### config.mk
export PLATFORM = ihp-sg13g2
export DESIGN_NAME = block_cipher_engine
export DESIGN_NICKNAME = d
export VERILOG_FILES = /design/src/rtl/block_cipher_engine.sv
export SDC_FILE = /design/constraint.sdc
export NUM_CORES = 1
export LEC_CHECK = 0
export CAP_MARGIN = 15
export CORE_MARGIN = 20
export CORE_UTILIZATION = 50
export CTS_CLUSTER_DIAMETER = 80
export DETAILED_ROUTE_END_ITERATION = 12
export DONT_BUFFER_PORTS = 1
export GPL_ROUTABILITY_DRIVEN = 0
export PLACE_DENSITY_LB_ADDON = 0.08
export SYNTH_ARGS = -nofsm -noshare
export SYNTH_HDL_FRONTEND = slang
export SYNTH_SLANG_ARGS = --single-unit
### constraint.sdc
create_clock -name clk -period 2.9 [get_ports clk]
set_clock_uncertainty 0.05 [all_clocks]
set_input_delay 0.29 -clock clk [delete_from_list [all_inputs] [get_ports clk]]
set_output_delay 0.29 -clock clk [all_outputs]
set_load 0.01 [all_outputs]
### src/rtl/block_cipher_engine.sv
// Iterative multi-round rotate/XOR block cipher with valid/ready on both sides.
// Optional build macro CIPHER_PAD_EN: force the top byte of encrypt inputs to a fixed pad value.
//
// state | meaning
// IDLE  | waiting for an input block, in_ready high
// RUN   | applying one round per clock
// DONE  | result held on out_data until the consumer takes it
module block_cipher_engine #(
   parameter int WORD_W = 64,
   parameter int NWORDS = 4,
   parameter int ROUNDS = 1
) (
   input  logic                     clk,
   input  logic                     rst,
   input  logic                     in_valid,
   output logic                     in_ready,
   input  logic                     in_mode,
   input  logic [WORD_W-1:0]        in_key,
   input  logic [NWORDS*WORD_W-1:0] in_data,
   output logic                     out_valid,
   input  logic                     out_ready,
   output logic                     out_mode,
   output logic [NWORDS*WORD_W-1:0] out_data,
   output logic                     busy
);

   localparam int BW = NWORDS * WORD_W;
   localparam int HW = WORD_W / 2;
   localparam int CW = (ROUNDS + 1 > 1) ? $clog2(ROUNDS + 1) : 1;
   localparam logic [CW-1:0] LAST_RND = CW'(ROUNDS - 1);

   typedef enum logic [1:0] {
      IDLE = 2'd0,
      RUN  = 2'd1,
      DONE = 2'd2
   } state_t;

   state_t state, state_nxt;

   logic [BW-1:0]     blk;
   logic              mode_q;
   logic [WORD_W-1:0] key1, key2;
   logic [CW-1:0]     rnd;

   logic              accept;
   logic [WORD_W-1:0] hi_ext, lo_ext, key1_d, key2_d;
   logic [BW-1:0]     enc_blk, dec_blk, load_blk;

   assign in_ready  = (state == IDLE) && !rst;
   assign accept    = in_valid && in_ready;
   assign out_valid = (state == DONE);
   assign busy      = (state != IDLE);
   assign out_data  = blk;
   assign out_mode  = mode_q;

   assign hi_ext = {{HW{1'b0}}, in_key[WORD_W-1:HW]};
   assign lo_ext = {{HW{1'b0}}, in_key[HW-1:0]};
   assign key1_d = hi_ext + lo_ext;
   assign key2_d = hi_ext - lo_ext;

   always_comb begin
      load_blk = in_data;
`ifdef CIPHER_PAD_EN
      if (!in_mode)
         load_blk[BW-1 -: 8] = 8'((BW - 8) % 256);
`endif
   end

   // Word i of the encrypt output lands one word lower; decrypt undoes exactly that.
   always_comb begin
      logic [WORD_W-1:0] w, t, u;
      enc_blk = '0;
      dec_blk = '0;
      for (int i = 0; i < NWORDS; i++) begin
         w = blk[i*WORD_W +: WORD_W];
         t = {w[0], w[WORD_W-1:1]} ^ key2 ^ ((i == 0) ? key1 : '0);
         enc_blk[((i + NWORDS - 1) % NWORDS)*WORD_W +: WORD_W] = t;
         u = blk[((i + NWORDS - 1) % NWORDS)*WORD_W +: WORD_W] ^ key2 ^ ((i == 0) ? key1 : '0);
         dec_blk[i*WORD_W +: WORD_W] = {u[WORD_W-2:0], u[WORD_W-1]};
      end
   end

   always_comb begin
      state_nxt = state;
      case (state)
         IDLE:    if (accept) state_nxt = RUN;
         RUN:     if (rnd == LAST_RND) state_nxt = DONE;
         DONE:    if (out_ready) state_nxt = IDLE;
         default: state_nxt = IDLE;
      endcase
   end

   always_ff @(posedge clk) begin
      if (rst)
         state <= IDLE;
      else
         state <= state_nxt;
   end

   always_ff @(posedge clk) begin
      if (rst) begin
         blk    <= '0;
         mode_q <= 1'b0;
         key1   <= '0;
         key2   <= '0;
         rnd    <= '0;
      end else if (accept) begin
         blk    <= load_blk;
         mode_q <= in_mode;
         key1   <= key1_d;
         key2   <= key2_d;
         rnd    <= '0;
      end else if (state == RUN) begin
         blk <= mode_q ? dec_blk : enc_blk;
         rnd <= rnd + 1'b1;
      end
   end

endmodule

==> results of run 1 <==
## cells by family after synthesis
group	count (synthesis)	synth area share, %
AO/OA/AOI/OAI	636	16.0
XOR/XNOR	496	15.7
buffers and inverters	411	7.17
flip-flops	325	34.7
multiplexers	124	4.91
other	1	0.0158
AND/OR/NAND/NOR	1200	21.5
## where the power goes
part / total (W) / switching (W) / internal [W]
logic: 0.00225 / 0.00119 / 0.00106
clock network: 0.00446 / 0.00149 / 0.00297
registers: 0.00718 / 0.000586 / 0.00660
total: 0.0139 / 0.00326 / 0.0106
## synth_stat cells (all sizes together) (28+ instances only)
library cell and instances:
xnor2 394, nor3 249, o21ai 157, nor2 681, nand2 90, dfrbpq 325
inv 46, a21oi 182, mux2 124, nand2b 28, buf 365, xor2 102
a221oi 269, nand3b 63
## final cells by class
cell class	instances	area [um2]
multi-input cells	2456	26600
flip-flops and latches	325	15900
tie cells	325	2360
repair buffers	294	2200
clock inverters	9	59.9
inverters	46	261
fillers	5067	40200
clock buffers	60	2680
## registers in the layout (all words and copies together) (netlist names)
| signal | count |
|---|---|
| key1 | 33 |
| out_data | 256 |
| rnd | 1 |
| state | 2 |
| out_mode | 1 |
| key2 | 32 |
## final timing paths
path                                      end  slack (ps)  depth (start not counted)
worst max register to register  out_data[227]        1120                          8
worst max-delay path                 key1[30]         570                         13
worst min register to register       key1[11]         260                          2
worst min-delay path             out_data[93]          40                          1
## per-stage QoR
| step | util (%) | setup slack, ps |
|---|---|---|
| global route | 55.5 | 392 |
| floorplan | - | 668 |
| finish | 55.5 | 572 |
| global placement | 52.4 | 317 |
| CTS | 55.5 | 608 |
| detailed placement | 52.4 | 283 |
## layout by cell type (no fill, tap or decap), types with 7 or more instances in the layout
master           Yosys  final
sg13g2_nor3_1      248    248
sg13g2_tiehi         1    325
sg13g2_a221oi_1    269    269
sg13g2_nor2b_1      21     21
sg13g2_buf_1       341    281
sg13g2_nand2b_1     26     26
sg13g2_nand3_1      25     25
sg13g2_xor2_1      102    102
sg13g2_inv_1        40     45
sg13g2_mux2_1      124    124
sg13g2_and3_1        7      7
sg13g2_a21o_1       16     16
sg13g2_nor2_1      681    681
sg13g2_dfrbpq_1    325    325
sg13g2_nand3b_1     63     63
sg13g2_a22oi_1      12     12
sg13g2_a21oi_1     180    180
sg13g2_inv_2         6      9
sg13g2_nand2_1      90     90
sg13g2_buf_2         5     10
sg13g2_buf_16        5     58
sg13g2_xnor2_1     394    394
sg13g2_o21ai_1     157    157
sg13g2_and2_1       12     12
## metal layers
| metal | track usage, % | part of all wire (%) | vias to the layer above |
|---|---|---|---|
| Metal4 | 0.520 | 5.0 | 14 |
| Metal1 | - | - | 11600 |
| Metal3 | 21.6 | 46 | 748 |
| Metal5 | 0 | 0.052 | - |
| Metal2 | 31.5 | 49 | 10800 |
==> metrics.md, run 1 <==
| Metric | Value |
|---|---|
| Status | completed |
| Sink count of the clock tree | 325 |
| Gr ovfl total | 0 |
| Worst vdd ir | 0.00726 V |
| Post-route Metal2 wirelength | 60.3 mm |
| H-tree lvl count | 3 |
| Root buffer selected by CTS | sg13g2_buf_16 |
| Net total in the final layout | 3,826 |
| Post-synth top area cell | sg13g2_dfrbpq_1 |
| Vias in the first global route | 22.7k |
| Largest stage delay, worst path | 290 ps |
| Areal power density over the cells | 277 nW/um2 |
| Pins over their fanout limit | 0 |
| WP data required | 3000 ps |
| Leakage | 2740 nW |
| FP Rows | 79 |
| Count of pins over their slew limit | 0 |
| Number of well taps | 0 |
| Avg Vias per Cell | 6.58 |
| Max Cap Viol | 0 |
| Initial standard-cell utilization of the core | 50.7% |
| Count of hold buffers inserted by post-cts repair | 0 |
| Cell area after layout | 50,100 um2 |
| Final period demand of the worst path | 2330 ps |
| Final setup violation count | 0 |
| Detailed-route wire length per cell | 34.9 um |
| Final hold violation count | 0 |
| Final Power | 0.0139 W |
| Clock tree from TritonCTS | done |
| Register bit total from synthesis | 325 |
| Number of warning messages in the yosys log | 1 |
| Wire length on Metal4 | 6.12 mm |
| Average size of a mapped cell | 14.4 um2 |
| Maximum number of pins on one net before global-route repair | 328 |
| Area Growth Syn to Fin | 9.31% |
| Maximum clock insertion buffer count | 3 |
| RSZ-0062 raised after global routing | false |
| I/O pin count | 585 |
| CP startpoint | in_key[32] |
| Total Die Area | 117,000 um2 |
| First drt pass iteration count | 5 |
| Number of vias after detailed routing | 23.1k |
| Critical register-to-register path startpoint | state[1] |
| Crit path arrival time | 2430 ps |
| Worst Setup Start Kind | input pin |
| Cells traversed along the worst timing path | nand3_1 > a221oi_1 > a221oi_1 > nor4_2 > o21ai_1 > a22oi_1 > o21ai_1 > a22oi_1 > o21ai_1 > a21oi_2 > o21ai_1 > xnor2_1 > o21ai_1 |
| Die outline height | 343 um |
| Standard cell with the maximum stage delay on the critical path | sg13g2_nor4_2 |
| Leading cell types by total area after synthesis | sg13g2_dfrbpq_1 (35%), sg13g2_xnor2_1 (12%), sg13g2_nor2_1 (11%) |
| Library cell appearing most often on the critical path | sg13g2_o21ai_1 |
| Area share of the largest cell type after synthesis | 34.7% |
| Worst skew pair latency | 280 ps |
| Placeable core area | 90,300 um2 |
| I/O Buffers | 0 |
| Number of antenna violations at the first check in global routing | 0 |
| Cell area after placement | 47,400 um2 |
| Ys flop type | sg13g2_dfrbpq_1 |
| Total CTS buffers | 53 |
| Relative slew slack | 79.9% |
| Register area share after synthesis | 34.7% |
| Global-route wire length before repair | 177 mm |
| Fraction of layout instances using a drive strength above 1 | 2.59% |
| Number of buffers inserted by post-CTS setup repair | 0 |
| Post-CTS clock slew at the launch and capture registers of the worst setup and hold paths | 30 ps |
| Beginning of the worst hold path | rst |
| Fraction of the cycle the final worst path needs | 80.3% |
| Setup total negative slack | 0 ps |
| Final hold slack | 39.0 ps |
| Aggregate routed wire length | 123 mm |
| Type of the worst min-delay path | input pin to flip-flop |
| Actual slew at the worst max-slew pin | 504 ps |
| Critical path peak fanout | 5 |
| Die X-Extent | 343 um |
| Post-Synthesis Cell Area | 45,800 um2 |
| Number of placed instances, taps included | 3,446 |
| DRC Markers | 0 |
| Cell variety after synth | 37 |
| Synthesized instance count | 3,193 |
| WP buf/inv | 0 |
| Final ANT Viol Nets | 0 |
| Sum of net half-perimeters after detailed placement | 98.6 mm |
| Maximum clock rate | 429 MHz |
| Count of inserted antenna diode cells | 0 |
| Post-CTS sizing | 0 |
| Crit end category | flip-flop |
| Routed length on Metal3 | 56.3 mm |
| Dominant delay contributor by cell family on the critical path | compound AO/OA/AOI/OAI gates |
| Number of cells in the finished layout apart from fillers | 3,515 |
| Critical path type | input pin to flip-flop |
| Drt initial violations | 1,523 |
| GRT Total Usage | 13.1% |
Note: power is estimated with default switching activity, not from simulation.
==> run 2: changes to the inputs <==
Clock period 2.9 ns to 1.93 ns, I/O delays scaled along.
==> metrics.md, run 2 (synthesis gave the netlist of run 1 again) <==
| Metric | Value |
|---|---|
| Status | finished with violations |
| Failing checks | hold timing, setup timing |
| Die X-Extent | 343 um (unchanged) |
| Area Growth Syn to Fin | 20.4% |
| Root buffer selected by CTS | sg13g2_buf_16 |
| Avg Vias per Cell | 6.42 (-2.4%) |
| Dominant delay contributor by cell family on the critical path | compound AO/OA/AOI/OAI gates |
| Setup total negative slack | -404 ps (-404 ps) |
| Number of flip-flops in the largest register | 256 (unchanged) |
| Initial standard-cell utilization of the core | 50.7% (unchanged) |
| Number of placed instances, taps included | 3,583 (+4.0%) |
| Aggregate routed wire length | 129 mm (+5.4%) |
| Final setup violation count | 4 (+4) |
| Final period demand of the worst path | 2070 ps |
| Crit path arrival time | 2170 ps (-260 ps) |
| Number of well taps | 0 (unchanged) |
| Wire length on Metal4 | 8.08 mm (+32%) |
| Number of antenna violations at the first check in global routing | 0 (unchanged) |
| Standard cell with the maximum stage delay on the critical path | sg13g2_a221oi_1 |
| Worst skew pair latency | 290 ps (about the same) |
| Total CTS buffers | 53 (unchanged) |
| Final hold violation count | 1 (+1) |
| Crit end category | flip-flop |
| GRT Total Usage | 13.9% (+0.72 points) |
| Total Die Area | 117,000 um2 (unchanged) |
| FP Rows | 79 (unchanged) |
| Die outline height | 343 um (unchanged) |
| Worst-case setup margin in the final layout | -144 ps (-715 ps) |
| Worst vdd ir | 0.00970 V (+34%) |
| Detailed-route wire length per cell | 33.3 um (-4.8%) |
| Post-CTS clock slew at the launch and capture registers of the worst setup and hold paths | 30 ps (about the same) |
| Global-route wire length before repair | 188 mm (+6.2%) |
| Maximum number of pins on one net before global-route repair | 322 (-1.8%) |
| Pins over their fanout limit | 0 (unchanged) |
| Net total in the final layout | 4,205 (+9.9%) |
| Filler cell count | 4,765 (-6.0%) |
| Sink count of the clock tree | 325 (unchanged) |
| Count of inserted antenna diode cells | 0 (unchanged) |
| H-tree lvl count | 3 (unchanged) |
| Leakage | 2510 nW (-8.1%) |
| Leading cell types in the layout, fill and taps excluded | sg13g2_nor2_1 (679), sg13g2_xnor2_1 (394), sg13g2_buf_1 (391) |
| Relative slew slack | 77.1% (-2.8 points) |
| Count of pins over their slew limit | 0 (unchanged) |
| Actual slew at the worst max-slew pin | 575 ps (+70.5 ps) |
| Final Power | 0.0214 W (+54%) |
| Final hold slack | -2.19 ps (-41.2 ps) |
| Sum of net half-perimeters after detailed placement | 100 mm (+1.7%) |
| Cell area after placement | 48,600 um2 (+2.7%) |
| Number of cells in the finished layout apart from fillers | 3,893 (+11%) |
| Max Cap Viol | 0 (unchanged) |
| Maximum clock insertion buffer count | 3 (unchanged) |
| Post-route Metal2 wirelength | 63.0 mm (+4.4%) |
| Critical path type | input pin to flip-flop |
| Routed length on Metal3 | 58.3 mm (+3.6%) |
| WP data required | 2030 ps (-970 ps) |
| Cell area after layout | 55,200 um2 (+10%) |
| Cells traversed along the worst timing path | a21oi_2 > a221oi_1 > a221oi_1 > nor4_2 > buf_2 > o21ai_1 > a22oi_1 > o21ai_1 > a22oi_1 > o21ai_1 > a21oi_2 > o21ai_1 > buf_2 > a21o_1 > nand4_1 |
| Worst Setup Start Kind | input pin |
| Number of vias after detailed routing | 25.0k (+8.1%) |
| DRC Markers | 0 (unchanged) |
| Clock tree from TritonCTS | done |
| Maximum clock rate | 482 MHz |
| Vias in the first global route | 24.6k (+8.7%) |
| Fraction of the cycle the final worst path needs | 107% |
| I/O Buffers | 0 (unchanged) |
| Placeable core area | 90,300 um2 (unchanged) |
| Drt initial violations | 1,731 (+14%) |
| I/O pin count | 585 (unchanged) |
| Type of the worst min-delay path | input pin to flip-flop |
| Gr ovfl total | 0 (unchanged) |
| Largest stage delay, worst path | 270 ps (-20 ps) |
| RSZ-0062 raised after global routing | true |
| Critical path peak fanout | 5 (unchanged) |
| First drt pass iteration count | 5 (unchanged) |
| Library cell appearing most often on the critical path | sg13g2_o21ai_1 |
| WP buf/inv | 2 (+2) |
| Final ANT Viol Nets | 0 (unchanged) |
| Areal power density over the cells | 388 nW/um2 (+40%) |
| Fraction of layout instances using a drive strength above 1 | 3.70% (+1.1 points) |
| Most frequent standard cell in the layout excluding fill and tap cells | sg13g2_nor2_1 |
run 2: repair_timing:
action                                 4_1_cts  5_1_grt
pin swaps                                    5       13
setup endpoints to repair                    3       15
setup buffers                               17       15
hold buffers                               223        0
endpoints found under the hold margin      218        0
resized for setup                            0        6
run 2: worst paths after layout:
path	startpoint	end	slack, ps	depth (start not counted)
worst max register to register	state[0]	out_data[157]	150	8
worst min register to register	key1[1]	key1[1]	260	2
worst max-delay path	in_key[32]	key1[31]	-140	15
worst min-delay path	rst	out_data[159]	-2	1
run 2: through the flow:
| step | util (%) | setup WS (ps) | hold WS, ps |
|---|---|---|---|
| final | 61.1 | -144 | -2.19 |
| after global routing | 61.1 | -298 | 5.53 |
| after CTS | 61.1 | -12.6 | 1.14 |
| after detailed placement | 53.9 | -403 | 250 |
| after global placement | 53.9 | -393 | 248 |
| after floorplan | - | -138 | 232 |
run 2: final cells by class:
cell class | instances | area [um2] | area share [%]
clock buffer | 61 | 2700 | 4.90
clock inverter | 7 | 49.0 | 0.0888
inverter | 46 | 261 | 0.473
multi-input combinational | 2456 | 26600 | 48.3
sequential | 325 | 15900 | 28.9
tie | 325 | 2360 | 4.27
timing repair buffer | 673 | 7260 | 13.2
run 2: where the power goes:
group          switching [W]  internal (W)  total (W)
combinational        0.00192       0.00196    0.00388
sequential          0.000879       0.00991     0.0108
clock                0.00225       0.00450    0.00675
total                0.00505        0.0164     0.0214
run 2: per-layer routing:
metal | global-route usage (%) | share of wire (%) | vias to the layer above
Metal1 | - | - | 12300
Metal2 | 33.2 | 49 | 11800
Metal3 | 22.0 | 45 | 895
Metal4 | 1.48 | 6.2 | 7
Metal5 | 0 | 0.039 | -
==> run 3: changes to the inputs <==
Settings changed: CTS_BUF_LIST set to sg13g2_buf_16.
==> metrics.md, run 3 (synthesis gave the netlist of run 1 again) <==
| Metric | Value |
|---|---|
| Status | finished with violations |
| Failing checks | hold timing, setup timing |
| Initial standard-cell utilization of the core | 50.7% (unchanged) |
| Gr ovfl total | 0 (unchanged) |
| Depth of the most critical reg-to-reg path | 8 (unchanged) |
| RSZ-0062 raised after global routing | true |
| First drt pass iteration count | 5 (unchanged) |
| Count of inserted antenna diode cells | 0 (unchanged) |
| Critical register-to-register path startpoint | state[0] |
| Logic pwr share | 18.2% (about the same) |
| Number of flip-flops in the largest register | 256 (unchanged) |
| Terminus of the critical flop-to-flop path | out_data[157] |
| Aggregate routed wire length | 129 mm (about the same) |
| Max Cap Viol | 0 (unchanged) |
| H-tree lvl count | 3 (unchanged) |
| Cells traversed along the worst timing path | a21oi_2 > a221oi_1 > a221oi_1 > nor4_2 > buf_2 > o21ai_1 > a22oi_1 > o21ai_1 > a22oi_1 > o21ai_1 > a21oi_2 > o21ai_1 > buf_2 > a21o_1 > nand4_1 |
| Sum of net half-perimeters after detailed placement | 100 mm (unchanged) |
| Sequential power share | 50.6% (+0.2 points) |
| Library cell appearing most often on the critical path | sg13g2_o21ai_1 |
| Internal Power | 0.0163 W (-0.60%) |
| Setup total negative slack | -463 ps (-58.9 ps) |
| Pins over their fanout limit | 0 (unchanged) |
| Switching power share of the total | 23.7% (+0.14 points) |
| Vias in the first global route | 24.6k (-0.0081%) |
| Share of total power in the clock network | 31.2% (-0.3 points) |
| Crit end category | flip-flop |
| Worst vdd ir | 0.00982 V (+1.3%) |
| GRT Total Usage | 13.9% (about the same) |
| Sw power | 0.00506 W (+0.19%) |
| Standard cell with the maximum stage delay on the critical path | sg13g2_a221oi_1 |
| Final setup violation count | 5 (+1) |
| FF/Latch Area | 15,900 um2 (unchanged) |
| Root buffer selected by CTS | sg13g2_buf_16 |
| Worst-case setup margin in the final layout | -157 ps (-13.6 ps) |
| Final hold violation count | 3 (+2) |
| Maximum number of pins on one net before global-route repair | 322 (unchanged) |
| Cell area after placement | 48,600 um2 (unchanged) |
| DRC Markers | 0 (unchanged) |
| Beginning of the worst hold path | rst |
| Largest stage delay, worst path | 270 ps (about the same) |
| Footprint of the multi-input gates | 26,600 um2 (unchanged) |
| Final core area utilization | 61.1% (about the same) |
| Die outline height | 343 um (unchanged) |
| Sink count of the clock tree | 325 (unchanged) |
| Number of well taps | 0 (unchanged) |
| Avg Vias per Cell | 6.44 (+0.26%) |
| Filler cell count | 4,770 (+0.10%) |
| Leakage | 2510 nW (about the same) |
| Actual slew at the worst max-slew pin | 609 ps (+34.0 ps) |
| Maximum clock insertion buffer count | 3 (unchanged) |
| Worst Hold Depth | 1 (unchanged) |
| Worst skew pair latency | 290 ps (about the same) |
| Critical path peak fanout | 5 (unchanged) |
| I/O pin count | 585 (unchanged) |
| Type of the worst min-delay path | input pin to flip-flop |
| Final ANT Viol Nets | 0 (unchanged) |
| Relative slew slack | 75.7% (-1.4 points) |
| Leading cell types in the layout, fill and taps excluded | sg13g2_nor2_1 (679), sg13g2_xnor2_1 (394), sg13g2_buf_1 (391) |
| Final hold slack | -13.2 ps (-11.0 ps) |
| Detailed-route wire length per cell | 33.2 um (about the same) |
| Post-CTS clock slew at the launch and capture registers of the worst setup and hold paths | 30 ps (about the same) |
| WP data required | 2030 ps (about the same) |
| Critical path type | input pin to flip-flop |
| Worst Setup Start Kind | input pin |
| Most frequent standard cell in the layout excluding fill and tap cells | sg13g2_nor2_1 |
| Number of antenna violations at the first check in global routing | 0 (unchanged) |
| I/O Buffers | 0 (unchanged) |
| Dominant delay contributor by cell family on the critical path | compound AO/OA/AOI/OAI gates |
| FP Rows | 79 (unchanged) |
| Count of pins over their slew limit | 0 (unchanged) |
| Drt initial violations | 1,911 (+10%) |
| Placeable core area | 90,300 um2 (unchanged) |
| Area Growth Syn to Fin | 20.4% (about the same) |
| Fraction of layout instances using a drive strength above 1 | 3.70% (unchanged) |
| Total CTS buffers | 53 (unchanged) |
| WP buf/inv | 2 (unchanged) |
| Maximum clock rate | 479 MHz (-0.65%) |
| Global-route wire length before repair | 188 mm (about the same) |
| Total Die Area | 117,000 um2 (unchanged) |
| Hold EP | out_data[160] |
| Worst reg-to-reg setup slack | 150 ps (about the same) |
| Net total in the final layout | 4,205 (unchanged) |
| Final Power | 0.0213 W (-0.41%) |
| Die X-Extent | 343 um (unchanged) |
| Areal power density over the cells | 387 nW/um2 (-0.34%) |
| Clock tree from TritonCTS | done |
| Crit path arrival time | 2190 ps (+20 ps) |
| Cell area after layout | 55,200 um2 (about the same) |
| Number of vias after detailed routing | 25.1k (+0.26%) |
| Fraction of the cycle the final worst path needs | 108% (+0.70 points) |
| Final period demand of the worst path | 2090 ps (+13.6 ps) |
-- run 3: cell count changes in the layout (fill, tap and decap cells not counted), sizes merged --
cell	before	now
inv	53	56
buf	511	508
-- run 3: final cells by class --
class	count	share of cell area [%]
Clock buffer	58	4.77
Tie cell	325	4.28
Timing Repair Buffer	673	13.2
Multi-Input combinational cell	2456	48.3
Clock inverter	10	0.148
Sequential cell	325	28.9
Inverter	46	0.474
-- run 3: power groups by stage --
stage	sequential, W	clock (W)	combinational, W
2_1_floorplan	0.0103	0	0.00304
3_5_place_dp	0.0109	0	0.00347
6_report	0.0108	0.00666	0.00388
5_1_grt	0.0109	0.00692	0.00428
3_3_place_gp	0.0109	0	0.00341
4_1_cts	0.0108	0.00669	0.00382
-- run 3: timing repair --
item | 4_1_cts | 5_1_grt
setup endpoints to repair | 3 | 15
hold buffers | 223 | 0
hold endpoints to repair | 218 | 0
pin swaps | 5 | 13
gates resized for setup | 0 | 6
setup buffers | 17 | 15
cloned | 0 | 0
-- run 3: worst max-delay path by stage --
stage / from / to / slack, ps / cells after the start
finish: in_key[32] / key1[31] / -160 / 15
global route: in_key[32] / key1[31] / -300 / 15
CTS: in_key[32] / key1[31] / -10 / 15
detailed placement: in_key[32] / key1[31] / -400 / 14
global placement: in_key[32] / key1[31] / -390 / 14
floorplan: in_key[33] / key1[30] / -140 / 17
-- run 3: through the flow --
| step | cells | worst slack (ps) |
|---|---|---|
| finish | 3893 | -157 |
| global route | 3893 | -298 |
| CTS | 3890 | -12.6 |
| detailed placement | 3583 | -403 |
| global placement | 3583 | -393 |
| floorplan | 3517 | -138 |
-- run 3: layer usage --
metal,share of wire (%),wire length [um],global-route usage (%)
Metal2,49,63000,33.1
Metal3,45,58200,22.0
Metal4,6.2,8050,1.48
Metal5,0.12,150,0
-- run 3: worst register-to-register path: stages (launching register included) --
cell                  delay, ps
sg13g2_dfrbpq_1             190
sg13g2_or2_1                120
sg13g2_nor2_2               130
sg13g2_buf_4                190
sg13g2_buf_2                170
sg13g2_buf_2                160
sg13g2_a221oi_1             110
sg13g2_nor3_1               140
sg13g2_dlygate4sd3_1        410
